$ cat config.mk
export PLATFORM = ihp-sg13g2
export DESIGN_NAME = hamming_decoder_datapath
export DESIGN_NICKNAME = d
export VERILOG_FILES = /design/src/rtl/hamming_pkg.sv /design/src/rtl/hamming_syndrome_correct.sv /design/src/rtl/hamming_decoder_datapath.sv
export SDC_FILE = /design/constraint.sdc
export NUM_CORES = 1
export LEC_CHECK = 0
export ABC_AREA = 0
export BUFFER_PORTS_ARGS = -buffer_cell sg13g2_buf_4
export CAP_MARGIN = 20
export CORE_ASPECT_RATIO = 1.75
export CORE_MARGIN = 20
export CORE_UTILIZATION = 45
export DETAILED_ROUTE_END_ITERATION = 10
export GPL_TIMING_DRIVEN = 0
export RECOVER_POWER = 25
export SETUP_SLACK_MARGIN = 0.4
export SLEW_MARGIN = 20
export SYNTH_ARGS = -nofsm -noshare
export SYNTH_HDL_FRONTEND = slang
export SYNTH_SLANG_ARGS = --single-unit
export TNS_END_PERCENT = 30
$ cat constraint.sdc
create_clock -name CLK_IN -period 2.2 [get_ports CLK_IN]
set_input_delay 0.11 -clock CLK_IN [delete_from_list [all_inputs] [get_ports CLK_IN]]
set_output_delay 0.11 -clock CLK_IN [all_outputs]
set_load 0.005 [all_outputs]
$ cat src/rtl/hamming_pkg.sv
// Shared Hamming(15,11) constants, codeword position maps and FSM encoding.
// Used by both the encoder and decoder datapaths.
package hamming_pkg;

    localparam int N     = 15;
    localparam int K     = 11;
    localparam int SYN_W = 4;

    // Positions are 1-based; entry i of each map is packed at [i*SYN_W +: SYN_W].
    localparam logic [4*SYN_W-1:0] PARITY_POS = {4'd8, 4'd4, 4'd2, 4'd1};
    localparam logic [K*SYN_W-1:0] DATA_POS   = {4'd15, 4'd14, 4'd13, 4'd12, 4'd11, 4'd10,
                                                 4'd9, 4'd7, 4'd6, 4'd5, 4'd3};

    localparam logic [3:0] CNT_LAST = 4'(N - 1);
    localparam logic [3:0] IDX_LAST = 4'(K - 1);

    typedef enum logic [1:0] {
        ST_IDLE    = 2'd0,
        ST_CORRECT = 2'd1,
        ST_SHIFT   = 2'd2
    } state_t;

    // Syndrome bit i covers every position sharing a set bit with parity position i.
    function automatic logic [SYN_W-1:0] calc_syndrome(input logic [N-1:0] cw);
        logic [SYN_W-1:0] s;
        s = '0;
        for (int p = 1; p <= N; p++) begin
            for (int i = 0; i < SYN_W; i++) begin
                if (cw[p-1] && ((4'(p) & PARITY_POS[i*SYN_W +: SYN_W]) != 4'd0)) begin
                    s[i] = ~s[i];
                end
            end
        end
        return s;
    endfunction

    function automatic logic [K-1:0] extract_data(input logic [N-1:0] cw);
        logic [K-1:0] d;
        d = '0;
        for (int i = 0; i < K; i++) begin
            d[i] = cw[int'(DATA_POS[i*SYN_W +: SYN_W]) - 1];
        end
        return d;
    endfunction

endpackage

$ cat src/rtl/hamming_syndrome_correct.sv
// Combinational syndrome computation and single-bit correction of one codeword.
// Bit p-1 of cw_i holds codeword position p.
module hamming_syndrome_correct
    import hamming_pkg::*;
(
    input  logic [N-1:0]     cw_i,
    output logic [SYN_W-1:0] syn_o,
    output logic [K-1:0]     data_o
);

    logic [N-1:0] fixed;

    assign syn_o = calc_syndrome(cw_i);

    // Every non-zero syndrome names a real position, so it is always flipped.
    always_comb begin
        fixed = cw_i;
        if (syn_o != '0) begin
            fixed[syn_o - 4'd1] = ~cw_i[syn_o - 4'd1];
        end
    end

    assign data_o = extract_data(fixed);

endmodule

$ cat src/rtl/hamming_decoder_datapath.sv
// Serial Hamming(15,11) decoder: frames 15-bit codewords, corrects single errors, emits 11 data bits MSB first.
// Optional HAMMING_DEC_STATS_EN adds saturating word / corrected-word counters.
module hamming_decoder_datapath
    import hamming_pkg::*;
(
    input  logic             CLK_IN,
    input  logic             REST_N,
    input  logic             DEVICE_EN,
    input  logic             SERIAL_IN,
    input  logic             IN_VALID,
    output logic             SERIAL_OUT,
    output logic             OUT_VALID,
    output logic             WORD_START,
    output logic             ERR_FLAG,
    output logic [SYN_W-1:0] SYNDROME
`ifdef HAMMING_DEC_STATS_EN
    ,
    output logic [15:0]      WORD_CNT,
    output logic [15:0]      CORR_CNT
`endif
);

    logic [3:0]       cnt_q, cnt_d;
    logic [N-1:0]     sr_q, sr_d;
    logic             word_done;

    state_t           state_q, state_d;
    logic             load_word;
    logic             shift_active;

    logic [K-1:0]     buf_q, buf_d;
    logic [3:0]       idx_q, idx_d;
    logic             sout_q, sout_d;
    logic             ovld_q, ovld_d;
    logic             wstart_q, wstart_d;
    logic             err_q, err_d;
    logic [SYN_W-1:0] syn_q, syn_d;

    logic [SYN_W-1:0] syn_w;
    logic [K-1:0]     data_w;

    hamming_syndrome_correct u_syn_corr (
        .cw_i   (sr_q),
        .syn_o  (syn_w),
        .data_o (data_w)
    );

    // The shift register keeps sliding after a word completes; CORRECT reads it
    // in the following cycle, before the next word's bits can disturb it.
    always_comb begin
        cnt_d     = cnt_q;
        sr_d      = sr_q;
        word_done = 1'b0;
        if (!DEVICE_EN) begin
            cnt_d = '0;
            sr_d  = '0;
        end else if (IN_VALID) begin
            sr_d = {sr_q[N-2:0], SERIAL_IN};
            if (cnt_q == CNT_LAST) begin
                cnt_d     = '0;
                word_done = 1'b1;
            end else begin
                cnt_d = cnt_q + 4'd1;
            end
        end
    end

    always_ff @(posedge CLK_IN or negedge REST_N) begin
        if (!REST_N) begin
            cnt_q <= '0;
            sr_q  <= '0;
        end else begin
            cnt_q <= cnt_d;
            sr_q  <= sr_d;
        end
    end

    always_ff @(posedge CLK_IN or negedge REST_N) begin
        if (!REST_N) begin
            state_q <= ST_IDLE;
        end else begin
            state_q <= state_d;
        end
    end

    // Word spacing of 15 input cycles exceeds the 12-cycle CORRECT+SHIFT
    // occupancy, so word_done is only ever seen in IDLE.
    always_comb begin
        state_d = state_q;
        case (state_q)
            ST_IDLE:    if (word_done) state_d = ST_CORRECT;
            ST_CORRECT: state_d = ST_SHIFT;
            ST_SHIFT:   if (idx_q == IDX_LAST) state_d = ST_IDLE;
            default:    state_d = ST_IDLE;
        endcase
        if (!DEVICE_EN) begin
            state_d = ST_IDLE;
        end
    end

    always_comb begin
        load_word    = (state_q == ST_CORRECT);
        shift_active = (state_q == ST_SHIFT);
    end

    always_comb begin
        buf_d    = buf_q;
        idx_d    = idx_q;
        sout_d   = 1'b0;
        ovld_d   = 1'b0;
        wstart_d = 1'b0;
        err_d    = err_q;
        syn_d    = syn_q;
        if (!DEVICE_EN) begin
            buf_d = '0;
            idx_d = '0;
            err_d = 1'b0;
            syn_d = '0;
        end else if (load_word) begin
            buf_d = data_w;
            idx_d = '0;
            err_d = (syn_w != '0);
            syn_d = syn_w;
        end else if (shift_active) begin
            sout_d   = buf_q[K-1];
            ovld_d   = 1'b1;
            wstart_d = (idx_q == 4'd0);
            buf_d    = {buf_q[K-2:0], 1'b0};
            idx_d    = idx_q + 4'd1;
        end
    end

    always_ff @(posedge CLK_IN or negedge REST_N) begin
        if (!REST_N) begin
            buf_q    <= '0;
            idx_q    <= '0;
            sout_q   <= 1'b0;
            ovld_q   <= 1'b0;
            wstart_q <= 1'b0;
            err_q    <= 1'b0;
            syn_q    <= '0;
        end else begin
            buf_q    <= buf_d;
            idx_q    <= idx_d;
            sout_q   <= sout_d;
            ovld_q   <= ovld_d;
            wstart_q <= wstart_d;
            err_q    <= err_d;
            syn_q    <= syn_d;
        end
    end

    assign SERIAL_OUT = sout_q;
    assign OUT_VALID  = ovld_q;
    assign WORD_START = wstart_q;
    assign ERR_FLAG   = err_q;
    assign SYNDROME   = syn_q;

`ifdef HAMMING_DEC_STATS_EN
    logic [15:0] word_cnt_q, word_cnt_d;
    logic [15:0] corr_cnt_q, corr_cnt_d;

    // Counters survive DEVICE_EN flushes; only REST_N clears them.
    always_comb begin
        word_cnt_d = word_cnt_q;
        corr_cnt_d = corr_cnt_q;
        if (load_word && DEVICE_EN) begin
            if (word_cnt_q != 16'hFFFF) word_cnt_d = word_cnt_q + 16'd1;
            if ((syn_w != '0) && (corr_cnt_q != 16'hFFFF)) corr_cnt_d = corr_cnt_q + 16'd1;
        end
    end

    always_ff @(posedge CLK_IN or negedge REST_N) begin
        if (!REST_N) begin
            word_cnt_q <= '0;
            corr_cnt_q <= '0;
        end else begin
            word_cnt_q <= word_cnt_d;
            corr_cnt_q <= corr_cnt_d;
        end
    end

    assign WORD_CNT = word_cnt_q;
    assign CORR_CNT = corr_cnt_q;
`endif

endmodule

# Word level (Yosys, flattened, before mapping)

Index checks and enable logic that the tools add are counted.

Memories kept: 0
Register bits after elaboration: 44
RAM bits: 0
ROM bits: 0
Bits of input ports: 5
Output and inout port bits: 8
Bits in latches: 0
Word-level logic and storage cells: 127

Multiplexer cells: 69
Magnitude comparators: 2
Shift-type cells: 0
Divide/modulo/power cells: 0
Multiply operators: 0
Bitwise gates (word level): 29
Reduce and logical (&&, ||, !) cells: 5
Equal/unequal tests: 9
Add/sub/neg operators: 3

Operators by type and width:

| kind                                                                         | count |
|---|---|
| 1-bit two-way mux                                                            | 48 |
| 15-bit two-way mux                                                           | 3 |
| 11-bit two-way mux                                                           | 3 |
| 4-bit two-way mux                                                            | 8 |
| 1-bit inverter                                                               | 29 |
| 15-bit bitwise mux                                                           | 1 |
| 4-bit by 1-bit adder with 4-bit output, second input constant                | 2 |
| 4-bit equality test, second input constant                                   | 2 |
| 2-bit two-way mux                                                            | 3 |
| 2-bit one-hot mux with 3 select lines                                        | 1 |
| 4-bit by 5-bit less-than comparator with 1-bit output, second input constant | 1 |
| 1-bit binary-select mux with 4-bit select                                    | 1 |
| 1-bit demux with 4-bit select                                                | 1 |
| 4-bit by 1-bit >= comparator with 1-bit output, second input constant        | 1 |
| 4-bit logical NOT                                                            | 1 |
| 2-bit by 1-bit != test with 1-bit output, second input constant              | 2 |
| 4-bit nonzero test                                                           | 1 |
| 4-bit by 1-bit subtractor with 4-bit output, second input constant           | 1 |
| 3-bit by 1-bit != test with 1-bit output, second input constant              | 1 |
| 3-bit by 2-bit != test with 1-bit output, second input constant              | 1 |
| 3-bit != test, second input constant                                         | 1 |
| 2-bit by 1-bit equality test with 1-bit output, second input constant        | 1 |
| 2-bit equality test, second input constant                                   | 1 |
| 2-bit logical NOT                                                            | 1 |
| other kinds (2)                                                              | 2 |

# Depth between registers and ports, before layout

Gate-level depths: netlist (run 1).

Depth in word-level cells: 24
Mapped depth: 8
Depth with buffers taken out: 7

# By module

A second synthesis (run 1) with hierarchy kept.

Cell total of the unflattened synthesis: 313
Area, all modules: 4947.5 µm²

Modules (own cells, without submodules):

| module                   | area each (µm²) | cells an instance | instances |
|---|---|---|---|
| hamming_decoder_datapath | 3862.6          | 220               | 1 |
| hamming_syndrome_correct | 1084.9          | 93                | 1 |

# Worst setup path after synthesis (run 1)

Ideal clock, no wire load.

Path type: flip-flop to flip-flop
From: register sr_q[10]
To: register buf_q[1]
Data arrival time: 1.472 ns
Path buffers: 1
Library setup time: 0.129 ns
Slack: 0.599 ns
Required time: 2.071 ns
Cell stages (with the launch flop): 9
Path through: dfrbpq_1 -> xnor2_1 -> xnor2_1 -> xor2_1 -> buf_8 -> xnor2_1 -> mux4_1 -> mux2_1 -> o21ai_1

Word-level cells in the longest chain between the ends: 18

Ends and longest elaborated chain:

| what                                                                                                                                          | RTL line                        | source |
|---|---|---|
| start, declared                                                                                                                               | hamming_decoder_datapath.sv:24  | `logic [N-1:0] sr_q, sr_d;` |
| start signal, assigned                                                                                                                        | hamming_decoder_datapath.sv:74  | `sr_q <= sr_d;` |
| 1-bit two-way mux                                                                                                                             | hamming_pkg.sv:29               | `if (cw[p-1] && ((4'(p) & PARITY_POS[i*SYN_W +: SYN_W]) != 4'd0)) begin` |
| 1-bit inverter                                                                                                                                | hamming_pkg.sv:30               | `s[i] = ~s[i];` |
| 1-bit two-way mux                                                                                                                             | hamming_pkg.sv:29               |  |
| 1-bit inverter                                                                                                                                | hamming_pkg.sv:30               |  |
| 1-bit two-way mux                                                                                                                             | hamming_pkg.sv:29               |  |
| 1-bit inverter                                                                                                                                | hamming_pkg.sv:30               |  |
| 1-bit two-way mux                                                                                                                             | hamming_pkg.sv:29               |  |
| 1-bit inverter                                                                                                                                | hamming_pkg.sv:30               |  |
| [2 not listed]                                                                                                                                | --                              |  |
| 4-bit by 5-bit less-than comparator with 1-bit output (implied by the code) or 4-bit by 1-bit >= comparator with 1-bit output (tied branches) | hamming_syndrome_correct.sv:19  | `fixed[syn_o - 4'd1] = ~cw_i[syn_o - 4'd1];` |
| 1-bit logical AND (implied by the code)                                                                                                       | hamming_syndrome_correct.sv:19  |  |
| 1-bit two-way mux (implied by the code)                                                                                                       | hamming_syndrome_correct.sv:19  |  |
| 1-bit demux with 4-bit select                                                                                                                 | hamming_syndrome_correct.sv:19  |  |
| 15-bit bitwise mux                                                                                                                            | hamming_syndrome_correct.sv:19  |  |
| 15-bit two-way mux (*)                                                                                                                        | hamming_syndrome_correct.sv:18  | `if (syn_o != '0) begin` |
| 11-bit two-way mux (*)                                                                                                                        | hamming_decoder_datapath.sv:119 | `end else if (load_word) begin` |
| 11-bit two-way mux (*)                                                                                                                        | hamming_decoder_datapath.sv:114 | `if (!DEVICE_EN) begin` |
| end signal, assigned                                                                                                                          | hamming_decoder_datapath.sv:143 | `buf_q <= buf_d;` |
| end, declared                                                                                                                                 | hamming_decoder_datapath.sv:31  | `logic [K-1:0] buf_q, buf_d;` |

Mark *: on every way between the ends. The rest lies on a longest branch, timed or not. The select of a mux whose other input is x is not followed.
A chain may end at the register's enable or synchronous reset.

# Worst setup path after layout (run 1)

From: register sr_q[5]
To: register buf_q[6]

Word-level cells in the longest chain between the ends: 20

Ends and longest elaborated chain:

| what                                                                                                                                          | RTL line |
|---|---|
| 1-bit two-way mux                                                                                                                             | hamming_pkg.sv:29 |
| 1-bit inverter                                                                                                                                | hamming_pkg.sv:30 |
| 1-bit two-way mux                                                                                                                             | hamming_pkg.sv:29 |
| 1-bit inverter                                                                                                                                | hamming_pkg.sv:30 |
| 1-bit two-way mux                                                                                                                             | hamming_pkg.sv:29 |
| 1-bit inverter                                                                                                                                | hamming_pkg.sv:30 |
| 1-bit two-way mux                                                                                                                             | hamming_pkg.sv:29 |
| 1-bit inverter                                                                                                                                | hamming_pkg.sv:30 |
| [4 not listed]                                                                                                                                | -- |
| 4-bit by 5-bit less-than comparator with 1-bit output (implied by the code) or 4-bit by 1-bit >= comparator with 1-bit output (tied branches) | hamming_syndrome_correct.sv:19 |
| 1-bit logical AND (implied by the code)                                                                                                       | hamming_syndrome_correct.sv:19 |
| 1-bit two-way mux (implied by the code)                                                                                                       | hamming_syndrome_correct.sv:19 |
| 1-bit demux with 4-bit select                                                                                                                 | hamming_syndrome_correct.sv:19 |
| 15-bit bitwise mux                                                                                                                            | hamming_syndrome_correct.sv:19 |
| 15-bit two-way mux (*)                                                                                                                        | hamming_syndrome_correct.sv:18 |
| 11-bit two-way mux (*)                                                                                                                        | hamming_decoder_datapath.sv:119 |
| 11-bit two-way mux (*)                                                                                                                        | hamming_decoder_datapath.sv:114 |

Marks and branches as above.

==> key figures, run 1 <==
Setup path
  • Critical-path top delay cell: xnor2_1
  • Number of buffer and inverter stages on the critical path: 1
  • Data required time at the worst endpoint: between 2 and 2.5 ns
  • Critical path's largest stage delay: between 0.2 and 0.3 ns
  • Crit Path Category: register to register
  • Cells along the critical path: xor2_1, xnor2_1, nor2_1, mux2_2, a221oi_1, buf_2, and3_1, a21o_1
  • Kind of cell with the highest combined delay on the critical path: XOR/XNOR gates
  • Kind of capture point of the worst setup path: register
  • Kind of launch point of the worst setup path: register
  • Largest fanout of any net on the critical path: 8
  • CP Data Arrival Time: between 1.5 and 2 ns

Synthesis
  • Yosys warnings: 1
  • Sequential area share after synthesis: 0.4330
  • Primary flip-flop cell chosen by synthesis mapping: dfrbpq_1
  • Per-instance average area after synthesis: 15.66 sq um
  • Mux contribution to synthesized area: 0.09111
  • Area fraction in compound gates after synthesis: 0.1447
  • Post-synthesis net count: 323
  • Dominant combinational cell family by area after synthesis: simple AND/OR/NAND/NOR gates
  • Total standard cell area after synthesis: around 5000 sq um
  • Fraction of the mapped netlist area in simple logic gates: 0.2263
  • Fraction of synthesized cell area in xor and xnor cells: 0.07289
  • Unique masters post-synth: 25
  • Post-Synthesis Cells: around 320
  • Register bit total from synthesis: between 40 and 50

Timing
  • Max transition margin: 0.8249
  • FMAX: approximately 0.59 GHz
  • Total setup violations reported at the end of the flow: 0
  • Worst Clk Skew: ~0.0036 ns
  • Number of slew-limit violations in the final report: 0
  • Number of hold violations in the final report: 0
  • RSZ-0062 raised after global routing: false
  • Final TNS setup: 0 ns
  • Setup slack after layout: between 0.5 and 0.6 ns
  • Final period utilization: 0.7706
  • Min Clock Period, post-route: about 1.7 ns
  • Number of max-fanout violations in the final report: 0
  • Slew at the pin with the worst max-slew slack: ~0.44 ns

Floorplan
  • Core Footprint: approximately 11,000 sq um
  • Count of pins on the block boundary: 13
  • Effective utilization at floorplan: 0.4620
  • Total die area: 21,410 sq um
  • Vertical die dimension: about 180 microns
  • Die span in x: 119.5 microns
  • Inserted tap cell count: 0
  • Std cell rows: 36

Route
  • Remaining DRCs: 0
  • Number of search-and-repair iterations in the first detailed-routing pass: 4
  • Antenna Violating Nets Remaining: 0
  • DRT Wirelength: ~9.8 mm
  • Number of DRC markers in iteration 0: 146
  • Number of vias per cell after detailed routing: between 6 and 7
  • WL per Instance: 26.07 microns
  • Vias after detailed routing: approximately 2,400

Hold path
  • Tightest Hold Check Type: input pin to register

Final layout
  • Number of diodes added for antenna fixing: 0
  • Area added between synthesis and finish: 11.08%
  • Fin cells: approximately 370
  • Fraction of final layout cells sized beyond drive strength 1: 0.09091
  • Nets: between 300 and 400

Placement
  • Placed Cells: around 350
  • Input/output buffers: 11
  • Routability congestion estimate: between 0.4 and 0.5
  • DP Wirelength: roughly 7.6 mm
  • Pre-CTS setup slack: ~0.076 ns

Global routing
  • Number of antenna violations at the first check in global routing: 0
  • Remaining global-route overflow: 0
  • Via count of the first global-routing pass: approximately 2,200
  • Maximum number of pins on one net before global-route repair: 9
  • Global Route Usage Sum: 0.06563
  • Global-route wire length before repair: roughly 15 mm

CTS
  • Maximum buffer depth of the clock tree: 2
  • Clock tree from TritonCTS: built
  • Clock buffer count from CTS: 9
  • Clock Root Buffer: buf_4
  • Max H-tree Level: 3
  • TritonCTS sink count: 44
  • Clock latency on the worst-skew pair: about 0.23 ns
  • Clock Pin Slew Worst Setup and Hold Paths: about 0.040 ns

Status
  • Status: finished clean

Power
  • Lkg Pwr: ~350 nW
  • Largest vdd supply drop: ~3700 uV
  • Cell Pwr Density: between 200 and 300 nW/um^2

Flow run
  • Max-cap violations: 0
## cell usage after synthesis (4+ instances only)
master	instances	share of area
nor3_1	4	0.0073
xor2_1	7	0.020
a21o_1	10	0.026
a21oi_1	28	0.051
nand3_1	10	0.018
inv_1	9	0.0098
mux2_2	9	0.036
xnor2_1	18	0.052
dfrbpq_1	44	0.43
nand2b_1	29	0.053
and3_1	4	0.010
and2_1	10	0.018
nor2b_1	5	0.0091
nor2_1	18	0.026
nand2_1	45	0.066
a221oi_1	8	0.023
o21ai_1	21	0.038
buf_1	12	0.017
mux2_1	13	0.047
## kinds of logic after synthesis
logic type             Yosys count
multiplexers                    23
AND/OR/NAND/NOR                134
AO/OA/AOI/OAI                   70
XOR/XNOR                        25
flip-flops                      44
buffers and inverters           22
## metrics by stage
| stage | cell area, sq um | hold WS, ns | util | power (W) |
|---|---|---|---|---|
| floorplan | 4979 | 0.2011 | - | 0.001141 |
| global placement | 5138 | 0.2756 | 0.4768 | 0.001166 |
| detailed placement | 5276 | 0.2831 | 0.4896 | 0.001173 |
| CTS | 5479 | 0.03647 | 0.5084 | 0.001510 |
| global route | 5530 | 0.03414 | 0.5131 | 0.001549 |
| finish | 5530 | 0.04622 | 0.5131 | 0.001502 |
## metal layers
| layer | wire, microns | GRT usage | share of wire |
|---|---|---|---|
| Metal5 | 43 | 0 | 0.0044 |
| Metal4 | 507 | 0.003859 | 0.052 |
| Metal3 | 3417 | 0.08093 | 0.35 |
| Metal2 | 5783 | 0.1936 | 0.59 |
## flip-flops by register name (all words and copies together), names as in the netlist, 2 cells and up
name,cells
SYNDROME,4
buf_q,11
idx_q,4
sr_q,15
cnt_q,4
state_q,2
## final cells by class
type | instances | area (sq um)
fillers | 628 | 5247
multi-input cells | 252 | 2664
flip-flops and latches | 44 | 2159
repair buffers | 43 | 395.5
clock buffers | 9 | 130.6
plain buffers | 13 | 110.7
inverters | 9 | 48.99
clock inverters | 4 | 21.77
## power by group
group          total [W]  switching, W  internal [W]
registers        0.00109    0.00000269       0.00108
clock network   0.000342      0.000186      0.000156
logic          0.0000742     0.0000445     0.0000297
total            0.00150      0.000233       0.00127
## layout by cell type (no fill, tap or decap), drive strengths merged
| master | count |
|---|---|
| a221oi | 8 |
| and2 | 10 |
| and3 | 4 |
| a21o | 10 |
| nor2b | 5 |
| mux2 | 22 |
| nand2 | 45 |
| dfrbpq | 44 |
| buf | 65 |
| nor4 | 3 |
| or2 | 3 |
| xnor2 | 18 |
| nor3 | 4 |
| a22oi | 3 |
| nand3 | 10 |
| nand2b | 29 |
| xor2 | 7 |
| inv | 13 |
| o21ai | 21 |
| nor2 | 18 |
| nand4 | 3 |
| a21oi | 28 |
| mux4 | 1 |
## repair_timing
action,in CTS,in global routing
pin swaps,4,1
hold endpoints to repair,0,0
setup endpoints to repair,10,7
gates cloned,0,0
resized for setup,2,2
setup buffers,6,7
hold buffers,0,0
## worst reg2reg max path: cells and delay by family, from the launching register on
family	cells	stage delay, ns
xor gates and xnor gates	2	0.45
DFF	1	0.28
muxes	1	0.19
and+or+nand+nor	2	0.28
AOI/OAI and AO/OA	2	0.25
buffers and inverters	1	0.13
## final timing paths
check | cells past startpoint | to | from | slack [ns]
max in group asynchronous | 4 | SYNDROME[2] | REST_N | 1.32
min in group asynchronous | 1 | buf_q[9] | REST_N | 0.17
hold reg to reg | 2 | buf_q[0] | buf_q[0] | 0.29
hold / removal | 3 | sr_q[0] | SERIAL_IN | 0.05
setup reg to reg | 8 | buf_q[6] | sr_q[5] | 0.50
setup / recovery | 8 | buf_q[6] | sr_q[5] | 0.50
Note: power is estimated with default switching activity, not from simulation.
==> run 2, diff against run 1 <==
Settings changed: ABC_AREA 0 to 1, PLACE_DENSITY from default to 0.65.
Clock period 2.2 ns to 1.42 ns, I/O delays scaled along.
==> key figures, run 2 <==
Timing
  • WHS: 0.02938 ns (-0.01684 ns)
  • Max transition margin: 0.9002 (+0.07533)
  • Total setup violations reported at the end of the flow: 12 (+12)
  • Slew at the pin with the worst max-slew slack: 0.2501 ns (-0.1889 ns)
  • Setup slack after layout: -0.4209 ns (-0.9254 ns)
  • Worst Clk Skew: 0.007056 ns (+0.003480 ns)
  • Min Clock Period, post-route: 1.841 ns (+0.1454 ns)
  • Number of hold violations in the final report: 0 (unchanged)
  • Final period utilization: 1.296 (+0.5257)
  • Final TNS setup: -4.349 ns (-4.349 ns)
  • RSZ-0062 raised after global routing: true
  • Number of slew-limit violations in the final report: 0 (unchanged)
  • Number of max-fanout violations in the final report: 0 (unchanged)
  • FMAX: 0.5432 GHz (-7.9%)

CTS
  • Clock latency on the worst-skew pair: 0.23 ns (about the same)
  • Clock buffer count from CTS: 9 (unchanged)
  • Clock Pin Slew Worst Setup and Hold Paths: 0.05 ns (about the same)
  • Maximum buffer depth of the clock tree: 2 (unchanged)
  • Clock tree from TritonCTS: built
  • Clock Root Buffer: buf_4
  • TritonCTS sink count: 44 (unchanged)
  • Max H-tree Level: 3 (unchanged)

Placement
  • DP Wirelength: 7.886 mm (+3.6%)
  • Input/output buffers: 10 (-1)
  • Routability congestion estimate: 0.4661 (about the same)
  • Pre-CTS setup slack: -0.6350 ns (-0.7111 ns)
  • Placed Cells: 404 (+16%)

Synthesis
  • Register bit total from synthesis: 44 (unchanged)
  • Leading area contributor after synthesis: dfrbpq_1
  • Post-synthesis net count: 381 (+18%)
  • Yosys warnings: 1 (unchanged)
  • Sequential area share after synthesis: 0.4303 (-0.002656)
  • Primary flip-flop cell chosen by synthesis mapping: dfrbpq_1
  • Fraction of post-synthesis cell area in the top cell type by area: 0.4303 (-0.002656)
  • Total standard cell area after synthesis: 5010 sq um (+0.62%)
  • Most common cell in the synthesized netlist: nand2_1
  • Post-Synthesis Cells: 376 (+18%)
  • Most frequent cells after synthesis: 104 x nand2_1, 44 x dfrbpq_1, 43 x inv_1
  • Per-instance average area after synthesis: 13.32 sq um (-15%)
  • Largest cells by area after synthesis: dfrbpq_1 43%, nand2_1 15%, nand3_1 6.2%
  • Unique masters post-synth: 24 (-4.0%)

Setup path
  • FF-to-FF Start: sr_q[6]
  • Endpoint of the lowest-slack register-to-register path: buf_q[6]
  • Timing endpoint of the critical path: buf_q[6]
  • CP Data Arrival Time: 1.95 ns (+0.14 ns)
  • Reg-to-reg slack, setup: -0.42 ns (-0.93 ns)
  • Kind of capture point of the worst setup path: register
  • Largest fanout of any net on the critical path: 6 (-2)
  • Kind of launch point of the worst setup path: register
  • Data required time at the worst endpoint: 1.53 ns (-0.79 ns)
  • Source of the critical timing path: sr_q[6]
  • Path depth of the worst reg2reg path: 21 (+13)
  • Crit Path Category: register to register

Flow run
  • Max-cap violations: 0 (unchanged)

Power
  • Overall power: 0.002728 W (+82%)
  • Lkg Pwr: 327.5 nW (-6.8%)
  • Combinational power share: 0.128 (+0.079)
  • Cell Pwr Density: 459.5 nW/um^2 (+69%)
  • Power share of the clock group: 0.206 (-0.022)
  • Switching share of power: 0.2033 (+0.04816)
  • Sequential group share of total power: 0.666 (-0.057)
  • Net switching power of the design: 0.0005547 W (+140%)
  • Internal power: 0.002173 W (+71%)
  • Largest vdd supply drop: 4283 uV (+17%)

Final layout
  • Number of diodes added for antenna fixing: 0 (unchanged)
  • Flip-flop count of the largest register after layout: 15 (unchanged)
  • Number of filler cells placed in the layout: 634 (+0.96%)
  • Register with the most flip-flops: sr_q
  • Nets: 455 (+21%)
  • Most frequent cells in the layout: 72 x nand2_1, 52 x nand2_2, 49 x buf_1, 39 x inv_1, 38 x dfrbpq_1
  • Fraction of final layout cells sized beyond drive strength 1: 0.2440 (+0.1530)
  • Area added between synthesis and finish: 18.51%
  • Largest registers: sr_q (15), buf_q (11)
  • Most common library cell in the layout ignoring fill and taps: nand2_1
  • Fin cells: 455 (+22%)

Route
  • Number of DRC markers in iteration 0: 174 (+19%)
  • Number of search-and-repair iterations in the first detailed-routing pass: 4 (unchanged)
  • Antenna Violating Nets Remaining: 0 (unchanged)
  • Remaining DRCs: 0 (unchanged)
  • DRT Wirelength: 10.59 mm (+8.6%)
  • Number of vias per cell after detailed routing: 6.040 (-6.2%)
  • WL per Instance: 23.28 microns (-11%)
  • Vias after detailed routing: 2,748 (+14%)

Global routing
  • Global-route wire length before repair: 16.52 mm (+11%)
  • Remaining global-route overflow: 0 (unchanged)
  • Maximum number of pins on one net before global-route repair: 9 (unchanged)
  • Number of antenna violations at the first check in global routing: 0 (unchanged)
  • Via count of the first global-routing pass: 2,565 (+14%)
  • Global Route Usage Sum: 0.07110 (+0.005478)

Floorplan
  • Std cell rows: 36 (unchanged)
  • Effective utilization at floorplan: 0.4648 (+0.002862)
  • Total die area: 21,510 sq um (+0.45%)
  • Count of pins on the block boundary: 13 (unchanged)
  • Vertical die dimension: 179.6 microns (+0.24%)
  • Inserted tap cell count: 0 (unchanged)
  • Die span in x: 119.8 microns (+0.21%)
  • Core Footprint: 10,780 sq um (unchanged)

Status
  • Violations in the final reports: negative setup slack
  • Status: finished, violations left

Hold path
  • Hold path startpoint: DEVICE_EN
  • Tightest Hold Check Type: input pin to register
[run 2: changes by cell type after synthesis, sizes merged, moves of 22 or more]
cell	delta
nand3	+24
nand2	+79
inv	+36
mux2	-22
nand2b	-23
[run 2: worst min path at each step]
stage,endpoint,slack [ns],depth (start not counted)
floorplan,ERR_FLAG,0.17,0
global placement,sr_q[0],0.24,3
global route,sr_q[7],0.02,3
finish,sr_q[7],0.03,3
CTS,sr_q[7],0.02,3
detailed placement,sr_q[0],0.25,3
[run 2: cell type report]
type,count,area (sq um),share of cell area
Clock buffer,12,152.4,0.02567
Inverter,45,266.7,0.04493
Timing Repair Buffer,63,595.1,0.1002
Sequential cell,44,2166,0.3649
Clock inverter,4,21.77,0.003667
Buffer,12,127.0,0.02139
Multi-Input combinational cell,275,2607,0.4392
[run 2: cell families (layout without fill, tap and decap cells)]
family,Yosys count,count (layout),synth area share
compound gates,52,52,0.09739
xor+xnor,23,23,0.06665
buf+inv,57,136,0.07498
flops,44,44,0.4303
simple gates,200,200,0.3307
[run 2: critical path, cell delays in order, from the launching register on]
cell      delay [ns]
dfrbpq_2        0.20
buf_8           0.08
xnor2_1         0.10
buf_2           0.11
xnor2_1         0.10
nand2_2         0.10
nand2_2         0.05
nand2_2         0.05
nand2_2         0.07
nand3_1         0.16
nand2_2         0.09
nand2_2         0.09
nand3_1         0.06
nand2_2         0.05
nor2b_2         0.05
nand2_2         0.07
buf_2           0.10
nand2_1         0.03
nand2_1         0.04
nand2_1         0.04
nand2_1         0.06
nand2_2         0.03
[run 2: stage by stage]
step / cell area [sq um] / utilization
2_1_floorplan: 5011 / -
3_3_place_gp: 5157 / 0.4785
3_5_place_dp: 5287 / 0.4906
4_1_cts: 5804 / 0.5386
5_1_grt: 5937 / 0.5508
6_report: 5937 / 0.5508
[run 2: routing by layer]
| metal | vias to the layer above | routed length (microns) | global-route usage |
|---|---|---|---|
| Metal1 | 1391 | - | - |
| Metal2 | 1231 | 5897 | 0.1985 |
| Metal3 | 120 | 3525 | 0.08409 |
| Metal4 | 6 | 1144 | 0.02010 |
| Metal5 | - | 26 | 0 |
[run 2: what timing repair did]
item                                   in CTS  in global routing
setup buffers                              26                  8
gates cloned                                0                  0
endpoints found under the hold margin       1                  0
setup endpoints to repair                  21                 30
resized for setup                          40                 23
hold buffers                                1                  0
pin swaps                                  18                 12
[run 2: power groups by stage]
stage                     clock (W)  combinational, W  sequential, W
after floorplan                   0          0.000185        0.00183
after global placement            0          0.000274        0.00184
after detailed placement          0          0.000299        0.00184
after CTS                  0.000574          0.000336        0.00182
after global routing       0.000630          0.000388        0.00182
final                      0.000561          0.000350        0.00182
